===== src/rtl/mixcolumn_ctrl.sv =====
`default_nettype none
`timescale 1ns/1ps
// ============================================================================
//  Module      : mixcolumn_ctrl
//  Description : Column sequencer for a byte-serial MixColumns datapath.
//                Buffers one 4-byte column from a valid/ready stream, feeds it
//                to the datapath in four uninterrupted cycles, captures the
//                four result bytes and drains them on a valid/ready stream.
//                A per-column bypass passes the column through unmixed.
//  Revision    : 1.0 - initial release
// ============================================================================
module mixcolumn_ctrl #(
    parameter int NCOL = 4
) (
    input  logic       clk,
    input  logic       rst,
    input  logic [7:0] s_data,
    input  logic       s_valid,
    output logic       s_ready,
    input  logic       bypass,
    output logic [7:0] m_data,
    output logic       m_valid,
    input  logic       m_ready,
    output logic       done,
    output logic [7:0] mc_din,
    output logic [7:0] mc_en,
    input  logic [7:0] mc_dout0,
    input  logic [7:0] mc_dout1,
    input  logic [7:0] mc_dout2,
    input  logic [7:0] mc_dout3
);

    localparam int CW = (NCOL > 1) ? $clog2(NCOL) : 1;
    localparam logic [CW-1:0] LAST_COL = CW'(NCOL - 1);

    localparam logic [1:0] ST_LOAD = 2'd0;
    localparam logic [1:0] ST_WAIT = 2'd1;
    localparam logic [1:0] ST_FEED = 2'd2;
    localparam logic [1:0] ST_CAPT = 2'd3;

    logic [1:0]      state_q, state_d;
    logic [1:0]      idx_q, idx_d;      // input fill index in LOAD, feed index k in FEED
    logic [3:0][7:0] ibuf_q, ibuf_d;    // ibuf[k] holds a_k
    logic            byp_q, byp_d;      // bypass flag captured with a0
    logic [3:0][7:0] obuf_q, obuf_d;    // obuf[k] holds b_k
    logic            ofull_q, ofull_d;  // output buffer holds an undrained column
    logic [1:0]      rd_q, rd_d;        // next output byte to drain
    logic [CW-1:0]   col_q, col_d;      // columns fully output so far (mod NCOL)
    logic            s_hs;
    logic            m_hs;

    // Stream handshakes and datapath drive, all decoded from registered state
    assign s_ready = (state_q == ST_LOAD) && !rst;
    assign s_hs    = s_valid && s_ready;
    assign m_valid = ofull_q;
    assign m_data  = ofull_q ? obuf_q[rd_q] : 8'h00;
    assign m_hs    = m_valid && m_ready;
    assign done    = m_hs && (rd_q == 2'd3) && (col_q == LAST_COL);
    assign mc_din  = (state_q == ST_FEED) ? ibuf_q[idx_q] : 8'h00;
    assign mc_en   = ((state_q == ST_FEED) && (idx_q != 2'd0)) ? 8'hFF : 8'h00;

    // Next-state logic: output drain runs independently of the input FSM;
    // the FSM only refills obuf once it is empty, so the two never collide
    always_comb begin
        state_d = state_q;
        idx_d   = idx_q;
        ibuf_d  = ibuf_q;
        byp_d   = byp_q;
        obuf_d  = obuf_q;
        ofull_d = ofull_q;
        rd_d    = rd_q;
        col_d   = col_q;

        if (m_hs) begin
            rd_d = rd_q + 2'd1;
            if (rd_q == 2'd3) begin
                ofull_d = 1'b0;
                col_d   = (col_q == LAST_COL) ? '0 : col_q + CW'(1);
            end
        end

        case (state_q)
            ST_LOAD: begin
                if (s_hs) begin
                    ibuf_d[idx_q] = s_data;
                    if (idx_q == 2'd0) begin
                        byp_d = bypass;
                    end
                    idx_d = idx_q + 2'd1;
                    if (idx_q == 2'd3) begin
                        state_d = ST_WAIT;
                    end
                end
            end
            ST_WAIT: begin
                // The datapath cannot stall, so feeding starts only when the
                // result has somewhere to go
                if (!ofull_q) begin
                    if (byp_q) begin
                        obuf_d  = ibuf_q;
                        ofull_d = 1'b1;
                        rd_d    = 2'd0;
                        state_d = ST_LOAD;
                    end else begin
                        state_d = ST_FEED;
                    end
                end
            end
            ST_FEED: begin
                idx_d = idx_q + 2'd1;
                if (idx_q == 2'd3) begin
                    state_d = ST_CAPT;
                end
            end
            default: begin
                obuf_d  = {mc_dout3, mc_dout2, mc_dout1, mc_dout0};
                ofull_d = 1'b1;
                rd_d    = 2'd0;
                state_d = ST_LOAD;
            end
        endcase
    end

    // State registers with synchronous reset; partial columns are discarded
    always_ff @(posedge clk) begin
        if (rst) begin
            state_q <= ST_LOAD;
            idx_q   <= 2'd0;
            ibuf_q  <= '0;
            byp_q   <= 1'b0;
            obuf_q  <= '0;
            ofull_q <= 1'b0;
            rd_q    <= 2'd0;
            col_q   <= '0;
        end else begin
            state_q <= state_d;
            idx_q   <= idx_d;
            ibuf_q  <= ibuf_d;
            byp_q   <= byp_d;
            obuf_q  <= obuf_d;
            ofull_q <= ofull_d;
            rd_q    <= rd_d;
            col_q   <= col_d;
        end
    end

endmodule
`default_nettype wire


===== config.mk =====
export PLATFORM = asap7
export DESIGN_NAME = mixcolumn_ctrl
export DESIGN_NICKNAME = d
export VERILOG_FILES = /design/src/rtl/mixcolumn_ctrl.sv
export SDC_FILE = /design/constraint.sdc
export NUM_CORES = 1
export LEC_CHECK = 0
export BUFFER_PORTS_ARGS = -buffer_cell BUFx4_ASAP7_75t_R
export CORE_AREA = 1 1 12.1 12.3
export CORNER = BC
export DETAILED_ROUTE_END_ITERATION = 12
export DIE_AREA = 0 0 13.1 13.3
export HOLD_SLACK_MARGIN = 2.0
export PLACE_DENSITY = 0.76
export SKIP_LAST_GASP = 1
export SLEW_MARGIN = 40
export SYNTH_ARGS = -nofsm -noshare
export SYNTH_HDL_FRONTEND = slang
export SYNTH_SLANG_ARGS = --single-unit

===== constraint.sdc =====
# times in ps, capacitances in fF
create_clock -name clk -period 170 [get_ports clk]
set_clock_uncertainty 5 [all_clocks]
set_input_delay 8.5 -clock clk [delete_from_list [all_inputs] [get_ports clk]]
set_output_delay 8.5 -clock clk [all_outputs]
set_load 5 [all_outputs]

# After elaboration in Yosys (flattened, before gate mapping)
# Index checks and enable logic that the tools add are counted.
[op_classes]
add_sub_neg = 3
n_lt_le_gt_ge = 3
n_eq_ne = 10
mux = 31
bitwise = 1
n_reduce_logical = 19
[ops]
columns = ["cell", "count"]
rows = [
  ["32-bit 2-to-1 mux", 2],
  ["32-bit one-hot mux with 2 select lines", 1],
  ["8-bit 2-to-1 mux", 6],
  ["8-bit binary-select mux with 2-bit select", 2],
  ["32-bit bitwise mux", 1],
  ["2-bit 2-to-1 mux", 10],
  ["8-bit demux with 2-bit select", 1],
  ["2-bit equality test (second input constant)", 4],
  ["2-bit one-hot mux with 2 select lines", 2],
  ["1-bit logical AND", 7],
  ["2-bit by 1-bit adder with 2-bit output (second input constant)", 3],
  ["2-bit by 3-bit less-than comparator with 1-bit output (second input constant)", 2],
  ["2-bit != test (second input constant)", 3],
  ["2-bit one-hot mux with 3 select lines", 1],
  ["2-bit AND reduction", 3],
  ["3-bit AND reduction", 2],
  ["2-bit logical NOT", 2],
  ["1-bit 2-to-1 mux", 4],
  ["2-bit by 1-bit != test with 1-bit output (second input constant)", 2],
  ["4-bit AND reduction", 1],
  ["2-bit nonzero test", 2],
  ["2-bit by 1-bit equality test with 1-bit output (second input constant)", 1],
  ["2-bit by 1-bit greater-or-equal comparator with 1-bit output (second input constant)", 1],
  ["1-bit one-hot mux with 2 select lines", 1],
  ["3 further kinds", 3],
]
[word_totals]
ff_bits = 74
input_bits = 45
elab_cells = 81

# Logic depth before layout (Yosys ltp)
# Gate-level depths: netlist of run 1.
[depth]
depth_word = 6
depth_mapped = 7

# Least setup slack after synthesis of run 1
# Ideal clock, no wire load.
[synth_path]
path_type = "reg2out"
from = "register state_q[0]"
to = "output mc_en[1]"
t_arrival_ps = 175.6
required_ps = 156.5
setup_slack_ps = -19.1
stages_incl_launch_ff = 7
path_buffers = 4
path_cell_list = "DFFHQNx1 > BUFx6f > BUFx3 > BUFx2 > AND2x2 > OA21x2 > BUFx2"
[synth_via]
elab_chain_len = 3
[synth_lines]
columns = ["element", "line", "rtl"]
rows = [
  ["start: declaration", "41", "logic [1:0] state_q, state_d;"],
  ["start signal: assignment", "136", "state_q <= state_d;"],
  ["2-bit equality test", "60", "assign mc_en = ((state_q == ST_FEED) && (idx_q != 2'd0)) ? 8'hFF : 8'h00;"],
  ["1-bit logical AND", "60", ""],
  ["8-bit 2-to-1 mux", "60", ""],
  ["end: declaration", "26", "output logic [7:0] mc_en,"],
]
# No other way between the ends.

# Worst setup path after layout of run 1
[layout_path]
from = "register idx_q[0]"
to = "output mc_din[3]"
[layout_via]
elab_chain_len = 3
[layout_lines]
columns = ["element", "line", "rtl"]
rows = [
  ["start: declaration", "42", "logic [1:0] idx_q, idx_d;"],
  ["start signal: assignment", "137", "idx_q <= idx_d;"],
  ["8-bit binary-select mux with 2-bit select", "59", "assign mc_din = (state_q == ST_FEED) ? ibuf_q[idx_q] : 8'h00;"],
  ["8-bit 2-to-1 mux (not written as such)", "59", ""],
  ["8-bit 2-to-1 mux", "59", ""],
  ["end: declaration", "25", "output logic [7:0] mc_din,"],
]
# No other way between the ends. The select of a mux whose other input is x is not followed.

==> results of run 1 <==
layer usage:
layer / up-vias / global-route usage, % / wire, um
M7: - / 0 / 0
M1: 2026 / - / -
M2: 2798 / 24.28 / 536
M5: 0 / 3.523 / 59
M3: 306 / 20.98 / 797
M6: 0 / 0 / 0
M4: 57 / 2.686 / 133
cells in the mapped netlist, types with 3 or more instances:
library cell  instances
OA211x2              75
DFFHQNx1             74
NAND2x1              58
INVx1                54
OA21x2               52
BUFx2                44
AND3x1               27
AOI211x1             23
AO21x1               20
OR3x1                19
OAI21x1              10
AOI21x1               8
BUFx6f                6
AND2x2                5
OR5x1                 4
BUFx3                 3
NOR2x1                3
registers in the layout (all words and copies together), names as in the netlist:
signal,count
ibuf_q,32
obuf_q,32
col_q,2
idx_q,2
rd_q,2
state_q,2
byp_q,1
m_valid,1
power by group:
| part | total (mW) | leakage [nW] | internal, mW | switching [mW] |
|---|---|---|---|---|
| registers | 0.693 | 12.3 | 0.677 | 0.0166 |
| logic | 0.257 | 46.5 | 0.147 | 0.110 |
| clock network | 0.520 | 1.69 | 0.299 | 0.222 |
worst paths after layout:
check	start	endpoint	slack, ps
max	idx_q[0]$_SDFFE_PP0P_	mc_din[3]	-39
min	mc_dout2[2]	obuf_q[18]$_SDFFE_PP0P_	3
max reg2reg	idx_q[0]$_SDFFE_PP0P_	ibuf_q[4]$_SDFFE_PP0P_	-14
min reg2reg	col_q[1]$_SDFFE_PP0P_	col_q[1]$_SDFFE_PP0P_	38
worst reg2reg max path, delay by kind of cell (launching register included):
kind | cells | stage delay (ps)
flip-flops | 1 | 57
buffers and inverters | 2 | 45
AND/OR/NAND/NOR | 3 | 49
AO/OA/AOI/OAI | 1 | 20
cell type report:
| type | instances | area share (%) |
|---|---|---|
| multi-input combinational | 315 | 41.98 |
| sequential | 74 | 26.34 |
| timing repair buffer | 184 | 23.16 |
| inverter | 57 | 3.179 |
| tap | 82 | 2.912 |
| clock buffer | 15 | 2.433 |
through the flow:
stage / util (%) / power (mW)
2_1_floorplan: - / 0.8741
3_3_place_gp: 58.44 / 0.9272
3_5_place_dp: 58.44 / 0.9287
4_1_cts: 64.95 / 1.462
5_1_grt: 67.00 / 1.501
6_report: 67.00 / 1.471
kinds of logic (layout without fill, tap and decap cells):
kind of cell              Yosys count  count (layout)  share of synthesized area, %
xor gates and xnor gates            2               2                        0.5104
and+or+nand+nor                   124             124                         18.21
AOI/OAI and AO/OA                 189             189                         35.13
DFF                                74              74                         34.34
buffers and inverters             112             256                         11.81
what timing repair did:
action,4_1_cts,5_1_grt
setup endpoints to repair,58,93
gates resized for setup,42,34
setup buffers,8,12
cloned,5,6
hold buffers,51,0
pin swaps,7,12
hold endpoints to repair,58,0
==> flow_summary.json, run 1 <==
{
  "drive_gt1_share_pct": 54.57,
  "crit_type": "register to primary output",
  "port_buffers": 71,
  "start_util_pct": 51.28,
  "cts_tree": "done",
  "ff2ff_path_depth": 6,
  "track_usage_pct": 10.52,
  "path_common_cell": "BUFx6f",
  "startpoint_type": "register",
  "status": "complete, but fails checks",
  "synthesis.nets": 546,
  "die_x_um": 13.10,
  "critPathSlowestCell": "DFFHQNx2",
  "timing.final.ws_setup_ps": -39.14,
  "violations": "negative setup slack",
  "power.density_mw_per_mm2": 17920,
  "syn_area_sq_um": 62.84,
  "grt_pass1_vias": 4666,
  "final_cells": 727,
  "async_flop_share_pct": 0,
  "synth_area_leaders": "DFFHQNx1, OA211x2, OA21x2",
  "firstDrtPassIters": 4,
  "drtIter0Drc": 118,
  "regArea_sq_um": 21.62,
  "multi_input_area_sq_um": 34.47,
  "numCtsBuffers": 9,
  "syn_avg_cell_area_sq_um": 0.1254,
  "ys_seq_area_share_pct": 34.34,
  "clk_path_buf_depth": 2,
  "setup_tns_ps": -1336,
  "htreeDepth": 3,
  "ys.flop_type": "DFFHQNx1",
  "crit_cells": 5,
  "place_hpwl_mm": 1.050,
  "dieHeight_um": 13.30,
  "cts_sinks": 74,
  "vias": 5187,
  "final_nets": 686,
  "cts_root_buf": "BUFx4",
  "layout_commonest_cell": "OA211x2",
  "drc": 0,
  "drtAntennaViolNets": 0,
  "antennaDiodeCount": 0,
  "drv.max_cap_violation_count": 0,
  "grt_max_degree": 51,
  "grt_pass1_wl_mm": 2.312,
  "max_slew_margin_pct": 74.16,
  "timing.hold.ws_ps": 3.053,
  "wire_per_inst_um": 2.100,
  "hp-class": "input port to register",
  "post-place-ws_ps": -6.874,
  "syn_inst": 501,
  "synth_cell_type_count": 28,
  "worstSetupEndpointType": "primary output",
  "min_period_over_period_pct": 123.0,
  "gp_congestion": 0.5258,
  "timing.final.max_slew_violations": 0,
  "placed_cells": 633,
  "cp_data_arrival_time_ps": 196,
  "crit_fanout": 8,
  "dpl-instance-area_sq_um": 71.62,
  "wl_mm": 1.527,
  "peakVddDrop_mv": 9.950,
  "crit_chain": "BUFx6f > NAND2x1 > OA211x2 > OA21x2 > BUFx6f",
  "p_leak_nw": 60.50,
  "syn2layout_area_growth_pct": 30.65,
  "insertion_delay_ps": 48,
  "cts.clk_slew.worst_paths_ps": 17,
  "hold_depth": 5,
  "tightest_slew_ps": 82.67,
  "cp_num_buf_inv": 2,
  "die-area_sq_um": 174.2,
  "synth_top_area_cell": "DFFHQNx1",
  "max_freq_mhz": 4781,
  "cp_top_family": "flip-flops",
  "pin_count": 72,
  "cp_data_required_time_ps": 157,
  "hold_violations": 0,
  "overflow": 0,
  "yosysWarningCount": 1,
  "cpPeakStageDelay_ps": 57,
  "setup_viol": 92,
  "rsz0062_at_grt": "yes",
  "coreArea_sq_um": 122.5,
  "final_cell_mix": "OA211x2, DFFHQNx1, BUFx4",
  "post_drt_via_cell_ratio": 7.135,
  "design_area_sq_um": 82.10,
  "synth_top_cell_area_share_pct": 34.34,
  "layout_min_cycle_time_ps": 209.1,
  "rows": 41,
  "synth_seq_cells": 74,
  "fill_cells": 615
}
(Power assumes the default switching activity.)
==> run 2: changes to the inputs <==
--- a/config.mk
+++ b/config.mk
@@ -5,13 +5,14 @@
 export SDC_FILE = /design/constraint.sdc
 export NUM_CORES = 1
 export LEC_CHECK = 0
+export ABC_AREA = 1
 export BUFFER_PORTS_ARGS = -buffer_cell BUFx4_ASAP7_75t_R
-export CORE_AREA = 1 1 12.1 12.3
+export CORE_AREA = 1 1 12.6 12.8
 export CORNER = BC
 export DETAILED_ROUTE_END_ITERATION = 12
-export DIE_AREA = 0 0 13.1 13.3
+export DIE_AREA = 0 0 13.6 13.8
 export HOLD_SLACK_MARGIN = 2.0
-export PLACE_DENSITY = 0.76
+export PLACE_DENSITY = 0.77
 export SKIP_LAST_GASP = 1
 export SLEW_MARGIN = 40
 export SYNTH_ARGS = -nofsm -noshare
==> flow_summary.json, run 2 <==
{
  "max_freq_mhz": 4993,
  "cts_tree": "done",
  "synth.most_common_cell": "DFFHQNx1",
  "syn_area_sq_um": 69.75,
  "firstDrtPassIters": 4,
  "timing.final.max_slew_violations": 0,
  "synthesis.nets": 598,
  "start_util_pct": 51.99,
  "dieHeight_um": 13.80,
  "overflow": 0,
  "numCtsBuffers": 9,
  "timing.final.ws_setup_ps": -30.28,
  "port_buffers": 71,
  "vias": 5602,
  "async_flop_share_pct": 0,
  "crit_cells": 6,
  "status": "complete, but fails checks",
  "drv.max_cap_violation_count": 0,
  "final_cells": 833,
  "layout_min_cycle_time_ps": 200.3,
  "cp_top_family": "buffers and inverters",
  "cts.clk_slew.worst_paths_ps": 18,
  "worstSetupEndpointType": "primary output",
  "drtAntennaViolNets": 0,
  "cts_root_buf": "BUFx4",
  "critPathSlowestCell": "DFFHQNx1",
  "crit_type": "register to primary output",
  "syn2layout_area_growth_pct": 35.45,
  "ys_seq_area_share_pct": 30.94,
  "die_x_um": 13.60,
  "synth_seq_cells": 74,
  "cp_data_required_time_ps": 157,
  "post_drt_via_cell_ratio": 6.725,
  "synth_top_cell_area_share_pct": 30.94,
  "track_usage_pct": 10.81,
  "ys.flop_type": "DFFHQNx1",
  "setup_viol": 94,
  "syn_avg_cell_area_sq_um": 0.1261,
  "drive_gt1_share_pct": 37.88,
  "wl_mm": 1.663,
  "cp_data_arrival_time_ps": 187,
  "rows": 43,
  "synth_cell_type_count": 24,
  "antennaDiodeCount": 0,
  "die-area_sq_um": 187.7,
  "tightest_slew_ps": 148.3,
  "final_nets": 787,
  "peakVddDrop_mv": 5.546,
  "synth_top_area_cell": "DFFHQNx1",
  "report.power.total_mw": 1.423,
  "layout_commonest_cell": "DFFHQNx1",
  "hold_violations": 0,
  "htreeDepth": 3,
  "insertion_delay_ps": 47,
  "grtUsagem4_pct": 1.833,
  "crit_fanout": 6,
  "grt_pass1_wl_mm": 2.585,
  "coreArea_sq_um": 134.2,
  "power.density_mw_per_mm2": 15060,
  "r2r_end": "obuf_q[28]$_SDFFE_PP0P_",
  "hp-class": "input port to register",
  "top_usage_layer": "M2",
  "min_period_over_period_pct": 117.8,
  "wire_per_inst_um": 1.996,
  "synthTopCellsByCount": "DFFHQNx1, NOR2x1, OAI21x1",
  "clk_path_buf_depth": 2,
  "synth_area_leaders": "DFFHQNx1, OAI21x1, AOI21x1",
  "post-place-ws_ps": -7.776,
  "crit_chain": "BUFx3 > NOR2x2 > BUFx12f > AOI22x1 > AOI21x1 > BUFx6f",
  "yosysWarningCount": 1,
  "pin_count": 72,
  "use_m2_pct": 24.23,
  "max_slew_margin_pct": 53.65,
  "place_hpwl_mm": 1.152,
  "rrSetupSlack_ps": -18,
  "startpoint_type": "register",
  "cts_sinks": 74,
  "cp-startpoint": "idx_q[0]$_SDFFE_PP0P_",
  "rr_startpoint": "state_q[0]$_SDFFE_PP0P_",
  "grt_use_m3_pct": 22.41,
  "rsz0062_at_grt": "yes",
  "gp_congestion": 0.5693,
  "drtIter0Drc": 46,
  "hold_depth": 6,
  "cpPeakStageDelay_ps": 41,
  "top_regs": "ibuf_q: 32 flops, obuf_q: 32 flops",
  "drc": 0,
  "grt_max_degree": 52,
  "crit_end": "mc_din[2]",
  "ff2ff_path_depth": 10,
  "placed_cells": 701,
  "p_leak_nw": 70.49,
  "grt_pass1_vias": 5324,
  "cp_num_buf_inv": 3,
  "violations": "negative setup slack",
  "final_cell_mix": "DFFHQNx1, OAI21x1, NOR2x1",
  "syn_inst": 553
}
## run 2: power breakdown
part	internal, mW	switching, mW	leakage [nW]
Combinational	0.125	0.137	56.7
Clock	0.262	0.229	1.49
Sequential	0.664	0.00635	12.3
## run 2: worst reg2reg max path: cells and delay by family, from the launching register on
family / cells / stage delay [ps]
buf+inv: 6 / 86
flops: 1 / 46
simple gates: 3 / 24
compound gates: 1 / 19
## run 2: per-stage QoR
step	util [%]	instance area, sq um	TNS, ps	hold WS [ps]
finish	70.42	94.48	-1357	2.276
global route	70.42	94.48	-1862	2.272
CTS	68.22	91.53	-1072	2.018
detailed placement	59.52	79.85	-265.1	29.48
global placement	59.52	79.85	-102.2	29.13
floorplan	-	70.04	0	10.16
## run 2: timing repair
item | CTS | global route
setup buffers | 24 | 12
resized for setup | 77 | 37
gates cloned | 10 | 6
setup endpoints to repair | 81 | 97
hold endpoints to repair | 69 | 4
pin swaps | 21 | 33
hold buffers | 61 | 4
## run 2: layout make-up
type                    count  area (sq um)
flip-flops and latches     74         21.62
well taps                  86         2.508
multi-input cells         374         41.17
clock buffers              16         1.881
repair buffers            235         25.02
fillers                   615         39.69
inverters                  48         2.274
## run 2: worst min path at each step
stage | from | endpoint | slack, ps
after floorplan | bypass | byp_q$_SDFFE_PP0P_ | 10
after global placement | bypass | byp_q$_SDFFE_PP0P_ | 29
after detailed placement | bypass | byp_q$_SDFFE_PP0P_ | 29
after CTS | mc_dout0[5] | obuf_q[5]$_SDFFE_PP0P_ | 2
after global routing | m_ready | col_q[0]$_SDFFE_PP0P_ | 2
final | mc_dout0[5] | obuf_q[5]$_SDFFE_PP0P_ | 2
## run 2: logic make-up after synthesis
group           share of synthesized area, %
compound gates                         33.59
flops                                  30.94
simple gates                           24.39
xor+xnor                              0.4599
buf+inv                                10.62
## run 2: routing by layer
layer,vias up,wire (um)
M7,-,0
M3,325,866
M4,75,121
M1,2204,-
M5,0,75
M2,2998,599
M6,0,0
==> run 3: changes to the inputs <==
--- a/config.mk
+++ b/config.mk
@@ -7,12 +7,13 @@
 export LEC_CHECK = 0
 export ABC_AREA = 1
 export BUFFER_PORTS_ARGS = -buffer_cell BUFx4_ASAP7_75t_R
+export CAP_MARGIN = 20
 export CORE_AREA = 1 1 12.6 12.8
 export CORNER = BC
 export DETAILED_ROUTE_END_ITERATION = 12
 export DIE_AREA = 0 0 13.6 13.8
 export HOLD_SLACK_MARGIN = 2.0
-export PLACE_DENSITY = 0.77
+export PLACE_DENSITY = 0.78
 export SKIP_LAST_GASP = 1
 export SLEW_MARGIN = 40
 export SYNTH_ARGS = -nofsm -noshare
==> flow_summary.json, run 3 (synthesis gave the netlist of run 2 again) <==
{
  "peakVddDrop_mv": 5.415,
  "die_x_um": 13.60,
  "violations": "negative setup slack",
  "cp_data_required_time_ps": 157,
  "overflow": 0,
  "die-area_sq_um": 187.7,
  "track_usage_pct": 10.25,
  "report.power.total_mw": 1.345,
  "hp-class": "input port to register",
  "drive_gt1_share_pct": 36.97,
  "rrSetupSlack_ps": -9,
  "insertion_delay_ps": 46,
  "max_freq_mhz": 4926,
  "startpoint_type": "register",
  "rows": 43,
  "cts.clk_slew.worst_paths_ps": 18,
  "cts_tree": "done",
  "drtIter0Drc": 63,
  "dpl-instance-area_sq_um": 79.33,
  "setup_viol": 52,
  "cts_sinks": 74,
  "final_cell_mix": "NOR2x1, DFFHQNx1, OAI21x1",
  "place_hpwl_mm": 1.128,
  "coreArea_sq_um": 134.2,
  "worstSetupEndpointType": "primary output",
  "p_leak_nw": 65.64,
  "timing.final.ws_setup_ps": -33.02,
  "pin_count": 72,
  "htreeDepth": 3,
  "gp_congestion": 0.5482,
  "hold_violations": 0,
  "vias": 5481,
  "drtAntennaViolNets": 0,
  "crit_fanout": 11,
  "start_util_pct": 51.99,
  "rsz0062_at_grt": "yes",
  "syn2layout_area_growth_pct": 32.84,
  "fill_cells": 606,
  "numCtsBuffers": 9,
  "dieHeight_um": 13.80,
  "top_regs": "ibuf_q: 32 flops, obuf_q: 32 flops",
  "final_nets": 765,
  "cts_root_buf": "BUFx4",
  "clk_path_buf_depth": 2,
  "crit_type": "register to primary output",
  "layout_min_cycle_time_ps": 203.0,
  "min_period_over_period_pct": 119.4,
  "grt_max_degree": 36,
  "firstDrtPassIters": 4,
  "power.density_mw_per_mm2": 14520,
  "max_slew_margin_pct": 74.34,
  "timing.final.max_slew_violations": 0,
  "drv.max_cap_violation_count": 0,
  "wl_mm": 1.645,
  "grt_pass1_vias": 5155,
  "port_buffers": 71,
  "tightest_slew_ps": 82.12,
  "design_area_sq_um": 92.66,
  "cp_data_arrival_time_ps": 190,
  "status": "complete, but fails checks",
  "post_drt_via_cell_ratio": 6.758,
  "grt_pass1_wl_mm": 2.465,
  "wire_per_inst_um": 2.028,
  "antennaDiodeCount": 0,
  "drc": 0
}
## run 3: changes by cell type in the layout (fill, tap and decap cells not counted), moves of 5 or more
cell,change
NAND3x2,+11
BUFx4f,-5
NAND3x1,-11
BUFx6f,-9
BUFx4,-5
## run 3: worst paths after layout
check / startpoint / end / depth (start not counted)
max reg2reg: state_q[1]$_SDFFE_PP0P_ / ibuf_q[26]$_SDFFE_PP0P_ / 8
min reg2reg: obuf_q[16]$_SDFFE_PP0P_ / obuf_q[16]$_SDFFE_PP0P_ / 2
max: idx_q[1]$_SDFFE_PP0P_ / mc_din[6] / 6
min: mc_dout0[5] / obuf_q[5]$_SDFFE_PP0P_ / 6
## run 3: timing repair
item	4_1_cts	5_1_grt
setup endpoints to repair	26	72
setup buffers	19	12
hold buffers	60	3
hold endpoints to repair	73	3
pin swaps	3	10
gates cloned	0	7
resized for setup	49	48
## run 3: per-layer routing
metal	GRT usage, %	up-vias	wire, um
M1	-	2150	-
M2	22.95	2954	578
M3	21.01	308	866
M4	2.524	67	135
M5	3.445	2	64
M6	0	0	0
M7	0	-	0
## run 3: cell type report
class / count / area, sq um / area share, %
clock inverter: 2 / 0.1458 / 0.1574
inverter: 48 / 2.274 / 2.455
tap: 86 / 2.508 / 2.707
multi-input combinational: 374 / 42.44 / 45.81
timing repair buffer: 213 / 22.34 / 24.11
sequential: 74 / 21.62 / 23.34
clock buffer: 14 / 1.327 / 1.432
## run 3: report_power, final
group | total, mW | internal [mW] | switching [mW]
combinational | 0.272 | 0.127 | 0.145
clock | 0.402 | 0.176 | 0.226
sequential | 0.670 | 0.664 | 0.00633
## run 3: stage by stage
step	utilization [%]	setup slack (ps)	setup TNS (ps)	hold slack, ps	instances
finish	69.06	-33.02	-846.5	3.548	811
global placement	59.13	2.970	0	29.18	695
detailed placement	59.13	0.9417	0	29.33	695
floorplan	-	0.2182	0	10.16	553
global route	69.06	-38.56	-1196	2.526	811
CTS	65.79	-29.37	-691.9	2.083	790
## run 3: worst max-delay path, cell delays in order (launching register included)
cell	delay, ps
DFFHQNx1	43
INVx1	20
NOR2x2	12
BUFx6f	18
AOI22x1	17
AOI21x1	11
BUFx6f	16
